[src/rtl/fifo_wr_arbiter.sv]
// Round-robin write arbiter: N producers share one sync_fifo write port, zero-latency grant.
// Define FIFO_ARB_BURST_EN to let a winner hold the port for up to BURST_LEN consecutive words.
module fifo_wr_arbiter #(
    parameter int N         = 4,
    parameter int DW        = 16,
    parameter int BURST_LEN = 4
) (
    input  logic                 clk,
    input  logic                 rstn,
    input  logic [N-1:0]         req,
    input  logic [N*DW-1:0]      din,
    output logic [N-1:0]         ack,
    input  logic                 fifo_full,
    output logic                 fifo_wr_en,
    output logic [DW-1:0]        fifo_din,
    output logic [$clog2(N)-1:0] grant_id
);

    localparam int ID_W = $clog2(N);

    logic [ID_W-1:0] r_last;
    logic            w_any;
    logic [ID_W-1:0] w_sel;
    logic [ID_W-1:0] w_rr_idx;
    logic [ID_W-1:0] w_cand_idx [N];
    logic [N-1:0]    w_cand_req;
    logic [DW-1:0]   w_word [N];

    assign w_any = |req;

    // Candidate gi is the port gi+1 positions after the last winner, wrapping at N.
    genvar gi;
    generate
        for (gi = 0; gi < N; gi++) begin : g_port
            logic [ID_W:0] w_sum;
            assign w_sum            = {1'b0, r_last} + (ID_W+1)'(gi + 1);
            assign w_cand_idx[gi]   = (w_sum >= (ID_W+1)'(N)) ? ID_W'(w_sum - (ID_W+1)'(N))
                                                              : w_sum[ID_W-1:0];
            assign w_cand_req[gi]   = req[w_cand_idx[gi]];
            assign w_word[gi]       = din[gi*DW +: DW];
            assign ack[gi]          = fifo_wr_en & (w_sel == ID_W'(gi));
        end
    endgenerate

    // Lowest rotation offset with an active request wins.
    always_comb begin
        w_rr_idx = '0;
        for (int i = N - 1; i >= 0; i--) begin
            if (w_cand_req[i]) begin
                w_rr_idx = w_cand_idx[i];
            end
        end
    end

    assign fifo_wr_en = w_any & ~fifo_full & rstn;
    assign fifo_din   = w_any ? w_word[w_sel] : '0;
    assign grant_id   = w_any ? w_sel : '0;

`ifdef FIFO_ARB_BURST_EN
    localparam logic [0:0] ST_IDLE = 1'b0;
    localparam logic [0:0] ST_LOCK = 1'b1;

    logic [0:0] r_st;
    logic [3:0] r_bcnt;
    logic       w_keep;
    logic [3:0] w_cnt_next;

    // The owner keeps the port only while it is still requesting.
    assign w_keep     = (r_st == ST_LOCK) && req[r_last];
    assign w_sel      = w_keep ? r_last : w_rr_idx;
    assign w_cnt_next = w_keep ? (r_bcnt + 4'd1) : 4'd1;

    always_ff @(posedge clk or negedge rstn) begin
        if (!rstn) begin
            r_last <= ID_W'(N - 1);
            r_st   <= ST_IDLE;
            r_bcnt <= 4'd0;
        end else if (fifo_wr_en) begin
            r_last <= w_sel;
            if (w_cnt_next >= 4'(BURST_LEN)) begin
                r_st   <= ST_IDLE;
                r_bcnt <= 4'd0;
            end else begin
                r_st   <= ST_LOCK;
                r_bcnt <= w_cnt_next;
            end
        end else if (!w_any || ((r_st == ST_LOCK) && !req[r_last])) begin
            r_st   <= ST_IDLE;
            r_bcnt <= 4'd0;
        end
    end
`else
    assign w_sel = w_rr_idx;

    always_ff @(posedge clk or negedge rstn) begin
        if (!rstn) begin
            r_last <= ID_W'(N - 1);
        end else if (fifo_wr_en) begin
            r_last <= w_sel;
        end
    end
`endif

endmodule

[config.mk]
export PLATFORM = ihp-sg13g2
export DESIGN_NAME = fifo_wr_arbiter
export DESIGN_NICKNAME = d
export VERILOG_FILES = /design/src/rtl/fifo_wr_arbiter.sv
export SDC_FILE = /design/constraint.sdc
export NUM_CORES = 1
export LEC_CHECK = 0
export BUFFER_PORTS_ARGS = -buffer_cell sg13g2_buf_2
export CORE_MARGIN = 35
export CORE_UTILIZATION = 40
export DETAILED_ROUTE_END_ITERATION = 16
export PLACE_DENSITY = 0.85
export SYNTH_ARGS = -nofsm -noshare
export SYNTH_HDL_FRONTEND = slang
export SYNTH_SLANG_ARGS = --single-unit
[constraint.sdc]
create_clock -name clk -period 3.1 [get_ports clk]
set_input_delay 0.155 -clock clk [delete_from_list [all_inputs] [get_ports clk]]
set_output_delay 0.155 -clock clk [all_outputs]
set_load 0.01 [all_outputs]
==> summary.md, run 1 <==
| Metric | Value |
|---|---|
| Synth area leader | `mux2_1` |
| Synth Area per Inst | `13.9 µm²` |
| Post-detail-place hpwl | `6.36 mm` |
| Biggest register | `r_last` |
| Syn nets | `189` |
| Top cell type's share of synthesized area | `29.9%` |
| CTS tree | `done` |
| Fin crit period | `1.89 ns` |
| Pin count of the biggest net entering global routing | `9` |
| First-pass GRT wire length | `9.29 mm` |
| CTS Hold Bufs | `0` |
| Critical path type | `reg2out` |
| Placed Area | `2380 µm²` |
| Worst-case clock skew | `0.0000723 ns` |
| IO Count | `94` |
| DIE AREA | `18,000 µm²` |
| Worst-Skew Late Latency | `0.12 ns` |
| Grt ovf | `0` |
| Leakage | `107 nW` |
| Least-Margin Pin Slew | `0.453 ns` |
| DR DRC count | `0` |
| Relative slew slack | `81.9%` |
| Hold_ws | `0.213 ns` |
| Crit. End Element | `output pin` |
| H-tree levels | `1` |
| Core region area | `3860 µm²` |
| Synth Warn # | `1` |
| Distinct cells, synth | `20` |
| Share of power burned in registers | `10.5%` |
| CTS resizes | `0` |
| Critical path fanouts, max | `8` |
| CTS Buffer Depth | `2` |
| Biggest regs | `r_last (2)` |
| Number of flip-flops in the largest register | `2` |
| Final setup violation count | `0` |
| Synth-to-layout area growth | `46.7%` |
| Gpl congestion | `0.610` |
| CTS buffer count | `3` |
| Flops & latches, synth | `2` |
| Worst hold path type | `in2async` |
| DR pass1 iterations | `4` |
| Via count | `1,064` |
| Antenna violations before repair | `0` |
| Crit start category | `flop` |
| Tcrit/Tclk final | `61.0%` |
| Final Max Slew Viols | `0` |
| RSZ-0062 raised after global routing | `false` |
| Vias in the first global route | `1,174` |
| Synth area leaders | `mux2_1 30%, and2_1 18%, a21o_1 12%` |
| Clock Sinks | `2` |
| Internal | `0.297 mW` |
| Seq/Total Area, Yosys | `5.98%` |
| Root buffer cell | `buf_2` |
| Fmax achieved | `529 MHz` |
| Peak supply drop | `1390 µV` |
| Psw | `0.190 mW` |
| Setup Total Neg Slack | `0 ns` |
| # Post-CTS Setup Buffers | `0` |
| Mapped Cells | `118` |
| Comb pwr share | `84.1%` |
| Share of post-route cells with drive strength above 1 | `48.4%` |
| IO Port Bufs | `93` |
| R2R Setup Slk | `1.69 ns` |
| Reg clk slew, reported paths | `0.02 ns` |
| FP Rows | `16` |
| Data required time at the worst endpoint | `2.94 ns` |
| GRT Overall Usage | `4.95%` |
| PD cells | `203 nW/µm²` |
| Routed len/inst | `31.5 µm` |
| Initial Util | `42.4%` |
| Sw frac | `39.0%` |
| Final Hold Fails | `0` |
| Synthesized cell area | `1640 µm²` |
| Final nets | `290` |
| Worst EP arrival | `1.74 ns` |
| Starting DRT DRC Count | `53` |
| Well Taps | `0` |
| Max cap viols | `0` |
| Drt via density | `4.90` |
| Ant diodes | `0` |
| Max-fanout violation count | `0` |
| Design area | `2400 µm²` |
| Die height | `134 µm` |
| Die X | `134 µm` |
| Post-Route WL | `6.85 mm` |
| Antenna viol nets, final | `0` |
| Status | `completed` |
| Clock share of power | `5.4%` |
[synth_stat cells (all sizes together)]
cell    count
nor3        4
and2       33
buf        10
inv         3
mux2       33
and3        2
a21oi       3
or2         2
nand2       1
nand2b      3
a221oi      2
nor2        4
dfrbpq      2
a21o       16
[path summary, 6_finish.rpt]
path,start,end,depth (start not counted)
worst min-delay path,rstn,r_last[0],1
worst max-delay path,r_last[0],fifo_din[12],9
min in group clk,fifo_full,r_last[1],4
max in group asynchronous,rstn,r_last[1],1
worst max register to register,r_last[0],r_last[0],7
worst min register to register,r_last[1],r_last[1],2
[layout by cell type, fill, tap and decap left out]
master,netlist,final
a21o_1,16,16
a21oi_1,3,3
a221oi_1,2,2
and2_1,33,33
and3_1,2,2
buf_1,0,13
buf_2,4,96
dfrbpq_1,2,2
inv_1,3,3
mux2_1,27,27
mux2_2,6,6
nand2_1,1,1
nand2b_1,3,3
nor2_1,3,3
nor2_2,1,1
nor3_1,3,3
nor3_2,1,1
or2_1,1,1
or2_2,1,1
[logic make-up (layout without fill, tap and decap cells)]
| logic type | Yosys count | after routing | share of synthesized area [%] |
|---|---|---|---|
| buffers and inverters | 13 | 112 | 13.2 |
| AO/OA/AOI/OAI | 21 | 21 | 15.8 |
| AND/OR/NAND/NOR | 49 | 49 | 27.8 |
| multiplexers | 33 | 33 | 37.2 |
| flip-flops | 2 | 2 | 5.98 |
[power by group through the flow]
stage / sequential (mW) / clock, mW / combinational [mW]
2_1_floorplan: 0.0499 / 0 / 0.321
3_3_place_gp: 0.0517 / 0 / 0.407
3_5_place_dp: 0.0516 / 0 / 0.415
4_1_cts: 0.0514 / 0.0264 / 0.416
5_1_grt: 0.0522 / 0.0275 / 0.445
6_report: 0.0513 / 0.0262 / 0.410
[worst max-delay path, cell delays in order (launching register included)]
cell,delay (ns)
dfrbpq_1,0.19
and2_1,0.09
nand2b_1,0.08
a221oi_1,0.12
buf_1,0.21
buf_1,0.24
buf_1,0.26
mux2_1,0.21
a21o_1,0.12
buf_2,0.09
[per-stage QoR]
step	utilization [%]	instances	worst slack, ns	total power, mW
after floorplan	-	118	1.94	0.371
after global placement	61.6	214	1.33	0.459
after detailed placement	61.6	214	1.29	0.466
after CTS	62.3	217	1.20	0.494
after global routing	62.3	217	1.07	0.525
final	62.3	217	1.21	0.488
[cell type report]
cell class | instances | area [µm²]
Multi-Input combinational cell | 103 | 1320
Sequential cell | 2 | 98.0
Inverter | 3 | 16.3
Timing Repair Buffer | 106 | 938
Clock buffer | 3 | 27.2
Fill cell | 232 | 1460
[routing by layer]
| metal | wire length (µm) | GRT usage (%) |
|---|---|---|
| Metal2 | 3250 | 10.9 |
| Metal3 | 3570 | 9.10 |
| Metal4 | 21 | 0 |
| Metal5 | 0 | 0 |
Note: power is estimated with default switching activity, not from simulation.
==> run 2: changes to the inputs <==
- CORE_UTILIZATION: 40 -> 37
- PLACE_DENSITY: 0.85 -> 0.83
- clock period: 3.1 -> 1.65 ns (I/O delays scaled with it)
==> summary.md, run 2 (synthesis results as in run 1) <==
| Metric | Value |
|---|---|
| Status | `completed` |
| Post-Route WL | `6.52 mm (-4.8%)` |
| Metal2 WL | `3.09 mm (-5.1%)` |
| Critical path type | `reg2out` |
| Final core occ | `60.4% (-1.8 points)` |
| Fmax achieved | `665 MHz` |
| Clock share of power | `5.3% (about the same)` |
| Crit start category | `flop` |
| Reg clk slew, reported paths | `0.02 ns (about the same)` |
| Critical path fanouts, max | `7 (-1)` |
| Ant diodes | `0 (unchanged)` |
| Comb pwr share | `84.2% (about the same)` |
| Grt ovf | `0 (unchanged)` |
| CTS Buffer Depth | `2 (unchanged)` |
| Routed len/inst | `29.7 µm (-5.7%)` |
| Root buffer cell | `buf_2` |
| Final setup violation count | `0 (unchanged)` |
| Most frequent cells in the layout | `97 x buf_2, 33 x and2_1, 27 x mux2_1` |
| Well Taps | `0 (unchanged)` |
| DIE AREA | `18,600 µm² (+3.8%)` |
| Die X | `137 µm (+1.9%)` |
| # Post-CTS Setup Buffers | `0 (unchanged)` |
| Share of power burned in registers | `10.5% (about the same)` |
| Post-detail-place hpwl | `6.06 mm (-4.7%)` |
| Drt via density | `4.86 (-0.82%)` |
| Pin count of the biggest net entering global routing | `9 (unchanged)` |
| Initial Util | `40.9% (-1.5 points)` |
| Vias in the first global route | `1,106 (-5.8%)` |
| Crit. End Element | `output pin` |
| Worst-case clock skew | `0.00158 ns (+0.00151 ns)` |
| Worst hold path type | `in2async` |
| Synth-to-layout area growth | `47.7%` |
| Biggest regs | `r_last (2)` |
| Share of post-route cells with drive strength above 1 | `48.4% (about the same)` |
| Biggest register | `r_last` |
| Number of flip-flops in the largest register | `2 (unchanged)` |
| Internal | `0.564 mW (+90%)` |
| DR pass1 iterations | `3 (-1)` |
| Antenna violations before repair | `0 (unchanged)` |
| Gpl congestion | `0.604 (-0.97%)` |
| Final Hold Fails | `0 (unchanged)` |
| Worst EP arrival | `1.42 ns (-0.32 ns)` |
| Clock Sinks | `2 (unchanged)` |
| Placed insts | `216 (+0.93%)` |
| Tcrit/Tclk final | `91.2%` |
| Via count | `1,065 (+0.094%)` |
| H-tree levels | `1 (unchanged)` |
| Starting DRT DRC Count | `28 (-47%)` |
| Psw | `0.352 mW (+85%)` |
| Data required time at the worst endpoint | `1.57 ns (-1.37 ns)` |
| Leakage | `115 nW (+7.3%)` |
| Max-fanout violation count | `0 (unchanged)` |
| Metal4 wire len | `0 µm (-100%)` |
| First-pass GRT wire length | `8.49 mm (-8.6%)` |
| Hold_ws | `0.137 ns (-0.0761 ns)` |
| Final Max Slew Viols | `0 (unchanged)` |
| Setup Total Neg Slack | `0 ns (unchanged)` |
| CTS tree | `done` |
| Sw frac | `38.4% (-0.59 points)` |
| Final nets | `292 (+0.69%)` |
| Die height | `137 µm (+1.9%)` |
| CTS buffer count | `3 (unchanged)` |
| Peak supply drop | `3980 µV (+190%)` |
| Relative slew slack | `83.5% (+1.6 points)` |
| Core region area | `4010 µm² (+3.8%)` |
| Wire length on Metal3 | `3.43 mm (-4.0%)` |
| Max cap viols | `0 (unchanged)` |
| Commonest non-fill, non-tap cell in the layout | `buf_2` |
| Antenna viol nets, final | `0 (unchanged)` |
| GRT Overall Usage | `4.42% (-0.53 points)` |
| Final non-filler cell total | `219 (+0.92%)` |
| CTS Hold Bufs | `0 (unchanged)` |
| CTS resizes | `0 (unchanged)` |
| IO Port Bufs | `93 (unchanged)` |
| Worst-Skew Late Latency | `0.12 ns (about the same)` |
| RSZ-0062 raised after global routing | `false` |
| Fin crit period | `1.50 ns` |
| Least-Margin Pin Slew | `0.414 ns (-0.0397 ns)` |
| FP Rows | `16 (unchanged)` |
| DR DRC count | `0 (unchanged)` |
| IO Count | `94 (unchanged)` |
| PD cells | `379 nW/µm² (+87%)` |
[run 2: worst paths after layout]
| check | cells after the start | to | startpoint | slack (ns) |
|---|---|---|---|---|
| min in group clk | 4 | r_last[1] | fifo_full | 0.21 |
| hold / removal | 1 | r_last[0] | rstn | 0.14 |
| hold reg to reg | 1 | r_last[0] | r_last[0] | 0.34 |
| setup reg to reg | 4 | r_last[1] | r_last[0] | 0.58 |
| max in group asynchronous | 1 | r_last[1] | rstn | 1.49 |
| setup / recovery | 8 | fifo_din[3] | r_last[0] | 0.15 |
[run 2: through the flow]
| stage | total power [mW] | worst slack, ns | instance area [µm²] |
|---|---|---|---|
| 2_1_floorplan | 0.697 | 0.564 | 1640 |
| 3_3_place_gp | 0.868 | 0.287 | 2390 |
| 3_5_place_dp | 0.877 | 0.264 | 2390 |
| 4_1_cts | 0.928 | 0.133 | 2420 |
| 5_1_grt | 0.983 | 0.0259 | 2420 |
| 6_report | 0.916 | 0.145 | 2420 |
[run 2: final cells by class]
type	count	area, µm²
flip-flops and latches	2	98.0
repair buffers	108	954
clock buffers	3	27.2
inverters	3	16.3
multi-input cells	103	1320
fillers	232	1590
[run 2: worst max-delay path, cell delays in order, from the launching register on]
cell and delay [ns]:
dfrbpq_1 0.19, and2_1 0.09, nand2b_1 0.08, a221oi_1 0.15, buf_1 0.19, buf_1 0.19, mux2_2 0.21, a21o_1 0.12
buf_2 0.09
[run 2: layer usage]
metal	GRT usage [%]	up-vias	share of wire (%)
Metal1	-	612	-
Metal2	9.52	453	47
Metal3	8.26	0	53
Metal4	0	0	0
Metal5	0	-	0
[run 2: power groups by stage]
stage	clock, mW	combinational (mW)	sequential [mW]
6_report	0.0489	0.771	0.0959
2_1_floorplan	0	0.603	0.0938
5_1_grt	0.0507	0.836	0.0968
3_3_place_gp	0	0.773	0.0954
4_1_cts	0.0485	0.784	0.0960
3_5_place_dp	0	0.781	0.0964
==> run 3: changes to the inputs <==
- ABC_AREA: unset -> 1
- CORE_UTILIZATION: 37 -> 40
- PLACE_DENSITY: 0.83 -> 0.84
==> summary.md, run 3 <==
| Metric | Value |
|---|---|
| Via count | `1,533 (+44%)` |
| Top_reg_cell synth | `dfrbpq_1` |
| CTS buffer count | `3 (unchanged)` |
| Crit. Startpoint | `r_last[0]` |
| Worst EP arrival | `1.47 ns (+0.05 ns)` |
| Post-detail-place hpwl | `7.04 mm (+16%)` |
| Synth Warn # | `1 (unchanged)` |
| Relative slew slack | `92.6% (+9.1 points)` |
| Core region area | `4440 µm² (+11%)` |
| Critical path type | `reg2out` |
| Initial Util | `43.2% (+2.3 points)` |
| Fin crit period | `1.55 ns (+0.0483 ns)` |
| CTS Buffer Depth | `2 (unchanged)` |
| Final core occ | `64.7% (+4.3 points)` |
| Commonest non-fill, non-tap cell in the layout | `buf_2` |
| Critical path fanouts, max | `8 (+1)` |
| Worst hold path type | `in2async` |
| Starting DRT DRC Count | `68 (+140%)` |
| Fmax achieved | `644 MHz (-3.1%)` |
| Flops & latches, synth | `2 (unchanged)` |
| Synth area leaders | `nand3_1 25%, nand2_1 17%, nand2_2 15%` |
| IO Count | `94 (unchanged)` |
| Synth area leader | `nand3_1` |
| Reg clk slew, reported paths | `0.02 ns (about the same)` |
| Post-Route WL | `7.96 mm (+22%)` |
| Root buffer cell | `buf_2` |
| Biggest register | `r_last` |
| Data required time at the worst endpoint | `1.57 ns (about the same)` |
| Vias in the first global route | `1,507 (+36%)` |
| Drt via density | `5.08 (+4.4%)` |
| GRT Overall Usage | `5.13% (+0.71 points)` |
| Mapped Cells | `197 (+67%)` |
| Seq/Total Area, Yosys | `5.10% (-0.88 points)` |
| DR DRC count | `0 (unchanged)` |
| H-tree levels | `1 (unchanged)` |
| Antenna viol nets, final | `0 (unchanged)` |
| DR pass1 iterations | `4 (+1)` |
| Wire length on Metal3 | `3.94 mm (+15%)` |
| Worst-case clock skew | `0.00181 ns (+0.000236 ns)` |
| Well Taps | `0 (unchanged)` |
| Gpl congestion | `0.595 (-1.6%)` |
| Clock Sinks | `2 (unchanged)` |
| FP Rows | `17 (+1)` |
| Ant diodes | `0 (unchanged)` |
| Final Max Slew Viols | `0 (unchanged)` |
| Synthesized cell area | `1920 µm² (+17%)` |
| Synth top cells by count | `52 x nand3_1, 44 x nand2_1, 26 x nand2_2, 12 x nor2_2, 11 x nor2_1` |
| Top cell type's share of synthesized area | `24.6% (-5.3 points)` |
| Placed insts | `297 (+38%)` |
| Crit. End Element | `output pin` |
| RSZ-0062 raised after global routing | `true` |
| Syn nets | `268 (+42%)` |
| CTS tree | `done` |
| Launching point of the worst reg2reg path | `r_last[0]` |
| Most frequent cells in the layout | `101 x buf_2, 52 x nand3_1, 44 x nand2_1` |
| Final setup violation count | `0 (unchanged)` |
| Pin count of the biggest net entering global routing | `9 (unchanged)` |
| Distinct cells, synth | `24 (+20%)` |
| Routed len/inst | `26.4 µm (-11%)` |
| Final Hold Fails | `0 (unchanged)` |
| Tcrit/Tclk final | `94.1% (+2.9 points)` |
| Antenna violations before repair | `0 (unchanged)` |
| IO Port Bufs | `93 (unchanged)` |
| Setup WS post-layout | `0.0969 ns (-0.0483 ns)` |
| DIE AREA | `19,400 µm² (+4.0%)` |
| Number of flip-flops in the largest register | `2 (unchanged)` |
| Die height | `139 µm (+2.0%)` |
| Count leader, synth | `nand3_1` |
| Setup WS pre-CTS | `0.0936 ns (-0.170 ns)` |
| First-pass GRT wire length | `10.9 mm (+29%)` |
| Least-Margin Pin Slew | `0.186 ns (-0.227 ns)` |
| Placed Area | `2770 µm² (+16%)` |
| Biggest regs | `r_last (2)` |
| Synth Area per Inst | `9.74 µm² (-30%)` |
| CTS Hold Bufs | `0 (unchanged)` |
| R2R Setup Slk | `0.43 ns (-0.15 ns)` |
| Die X | `139 µm (+2.0%)` |
| Share of post-route cells with drive strength above 1 | `53.3% (+4.9 points)` |
| Metal2 WL | `3.85 mm (+25%)` |
| Design area | `2880 µm² (+19%)` |
| Status | `completed` |
| Max-fanout violation count | `0 (unchanged)` |
| Max cap viols | `0 (unchanged)` |
| Crit start category | `flop` |
| Worst-Skew Late Latency | `0.13 ns (about the same)` |
| Grt ovf | `0 (unchanged)` |
| Metal4 wire len | `173 µm (+173 µm)` |
| Final non-filler cell total | `302 (+38%)` |
| Final nets | `375 (+28%)` |
| Synth-to-layout area growth | `49.8%` |
run 3: cell count changes after synthesis, sizes merged, moves of 3 or more:
| cell | delta |
|---|---|
| buf | +3 |
| nand3 | +52 |
| nor2b | +16 |
| nor3 | -3 |
| and2 | -32 |
| a21o | -16 |
| mux2 | -33 |
| nand2 | +69 |
| o21ai | +3 |
| nor2 | +19 |
run 3: cell families (layout without fill, tap and decap cells):
group | count (synthesis) | count (layout) | share of synthesized area, %
and+or+nand+nor | 167 | 167 | 79.6
DFF | 2 | 2 | 5.10
xor gates and xnor gates | 2 | 2 | 1.51
AOI/OAI and AO/OA | 8 | 8 | 4.06
buffers and inverters | 18 | 123 | 9.74
run 3: area by class of cell:
| class | count | area [µm²] |
|---|---|---|
| clock buffers | 3 | 27.2 |
| fillers | 264 | 1570 |
| inverters | 5 | 41.7 |
| multi-input cells | 177 | 1640 |
| flip-flops and latches | 2 | 102 |
| repair buffers | 115 | 1070 |
run 3: path summary, 6_finish.rpt:
path	end	depth (start not counted)
min in group clk	r_last[0]	5
setup / recovery	fifo_din[14]	15
max in group asynchronous	r_last[1]	1
setup reg to reg	r_last[0]	10
hold / removal	r_last[0]	1
hold reg to reg	r_last[1]	2
run 3: worst max-delay path: stages (launching register included):
cell	delay, ns
dfrbpq_2	0.25
inv_8	0.05
nand2_1	0.04
nand2_2	0.06
and2_2	0.11
nor2_2	0.08
nand2_2	0.07
nand2_2	0.04
nand2_2	0.10
nor2_2	0.11
buf_2	0.15
nand2_2	0.06
nand2_2	0.04
nor2_2	0.04
nor2b_2	0.05
buf_2	0.10
run 3: through the flow:
stage	hold WS [ns]	TNS (ns)
3_5_place_dp	0.264	0
4_1_cts	0.125	0
6_report	0.128	0
5_1_grt	0.124	-0.293
2_1_floorplan	0.180	0
3_3_place_gp	0.261	0
run 3: timing repair:
item | 4_1_cts | 5_1_grt
endpoints found under the setup margin | 5 | 16
setup buffers | 0 | 3
pin swaps | 0 | 1
gates resized for setup | 1 | 16
gates cloned | 0 | 0
run 3: layer usage:
metal / vias up / GRT usage (%) / part of all wire (%)
Metal5: - / 0 / 0
Metal4: 0 / 0 / 2.2
Metal3: 38 / 9.36 / 49
Metal2: 645 / 11.3 / 48
Metal1: 850 / - / -
Power of run 3 is left out: the tool's default activity adds up to more than one toggle a clock period on the data nets, which glitch-free logic cannot reach.
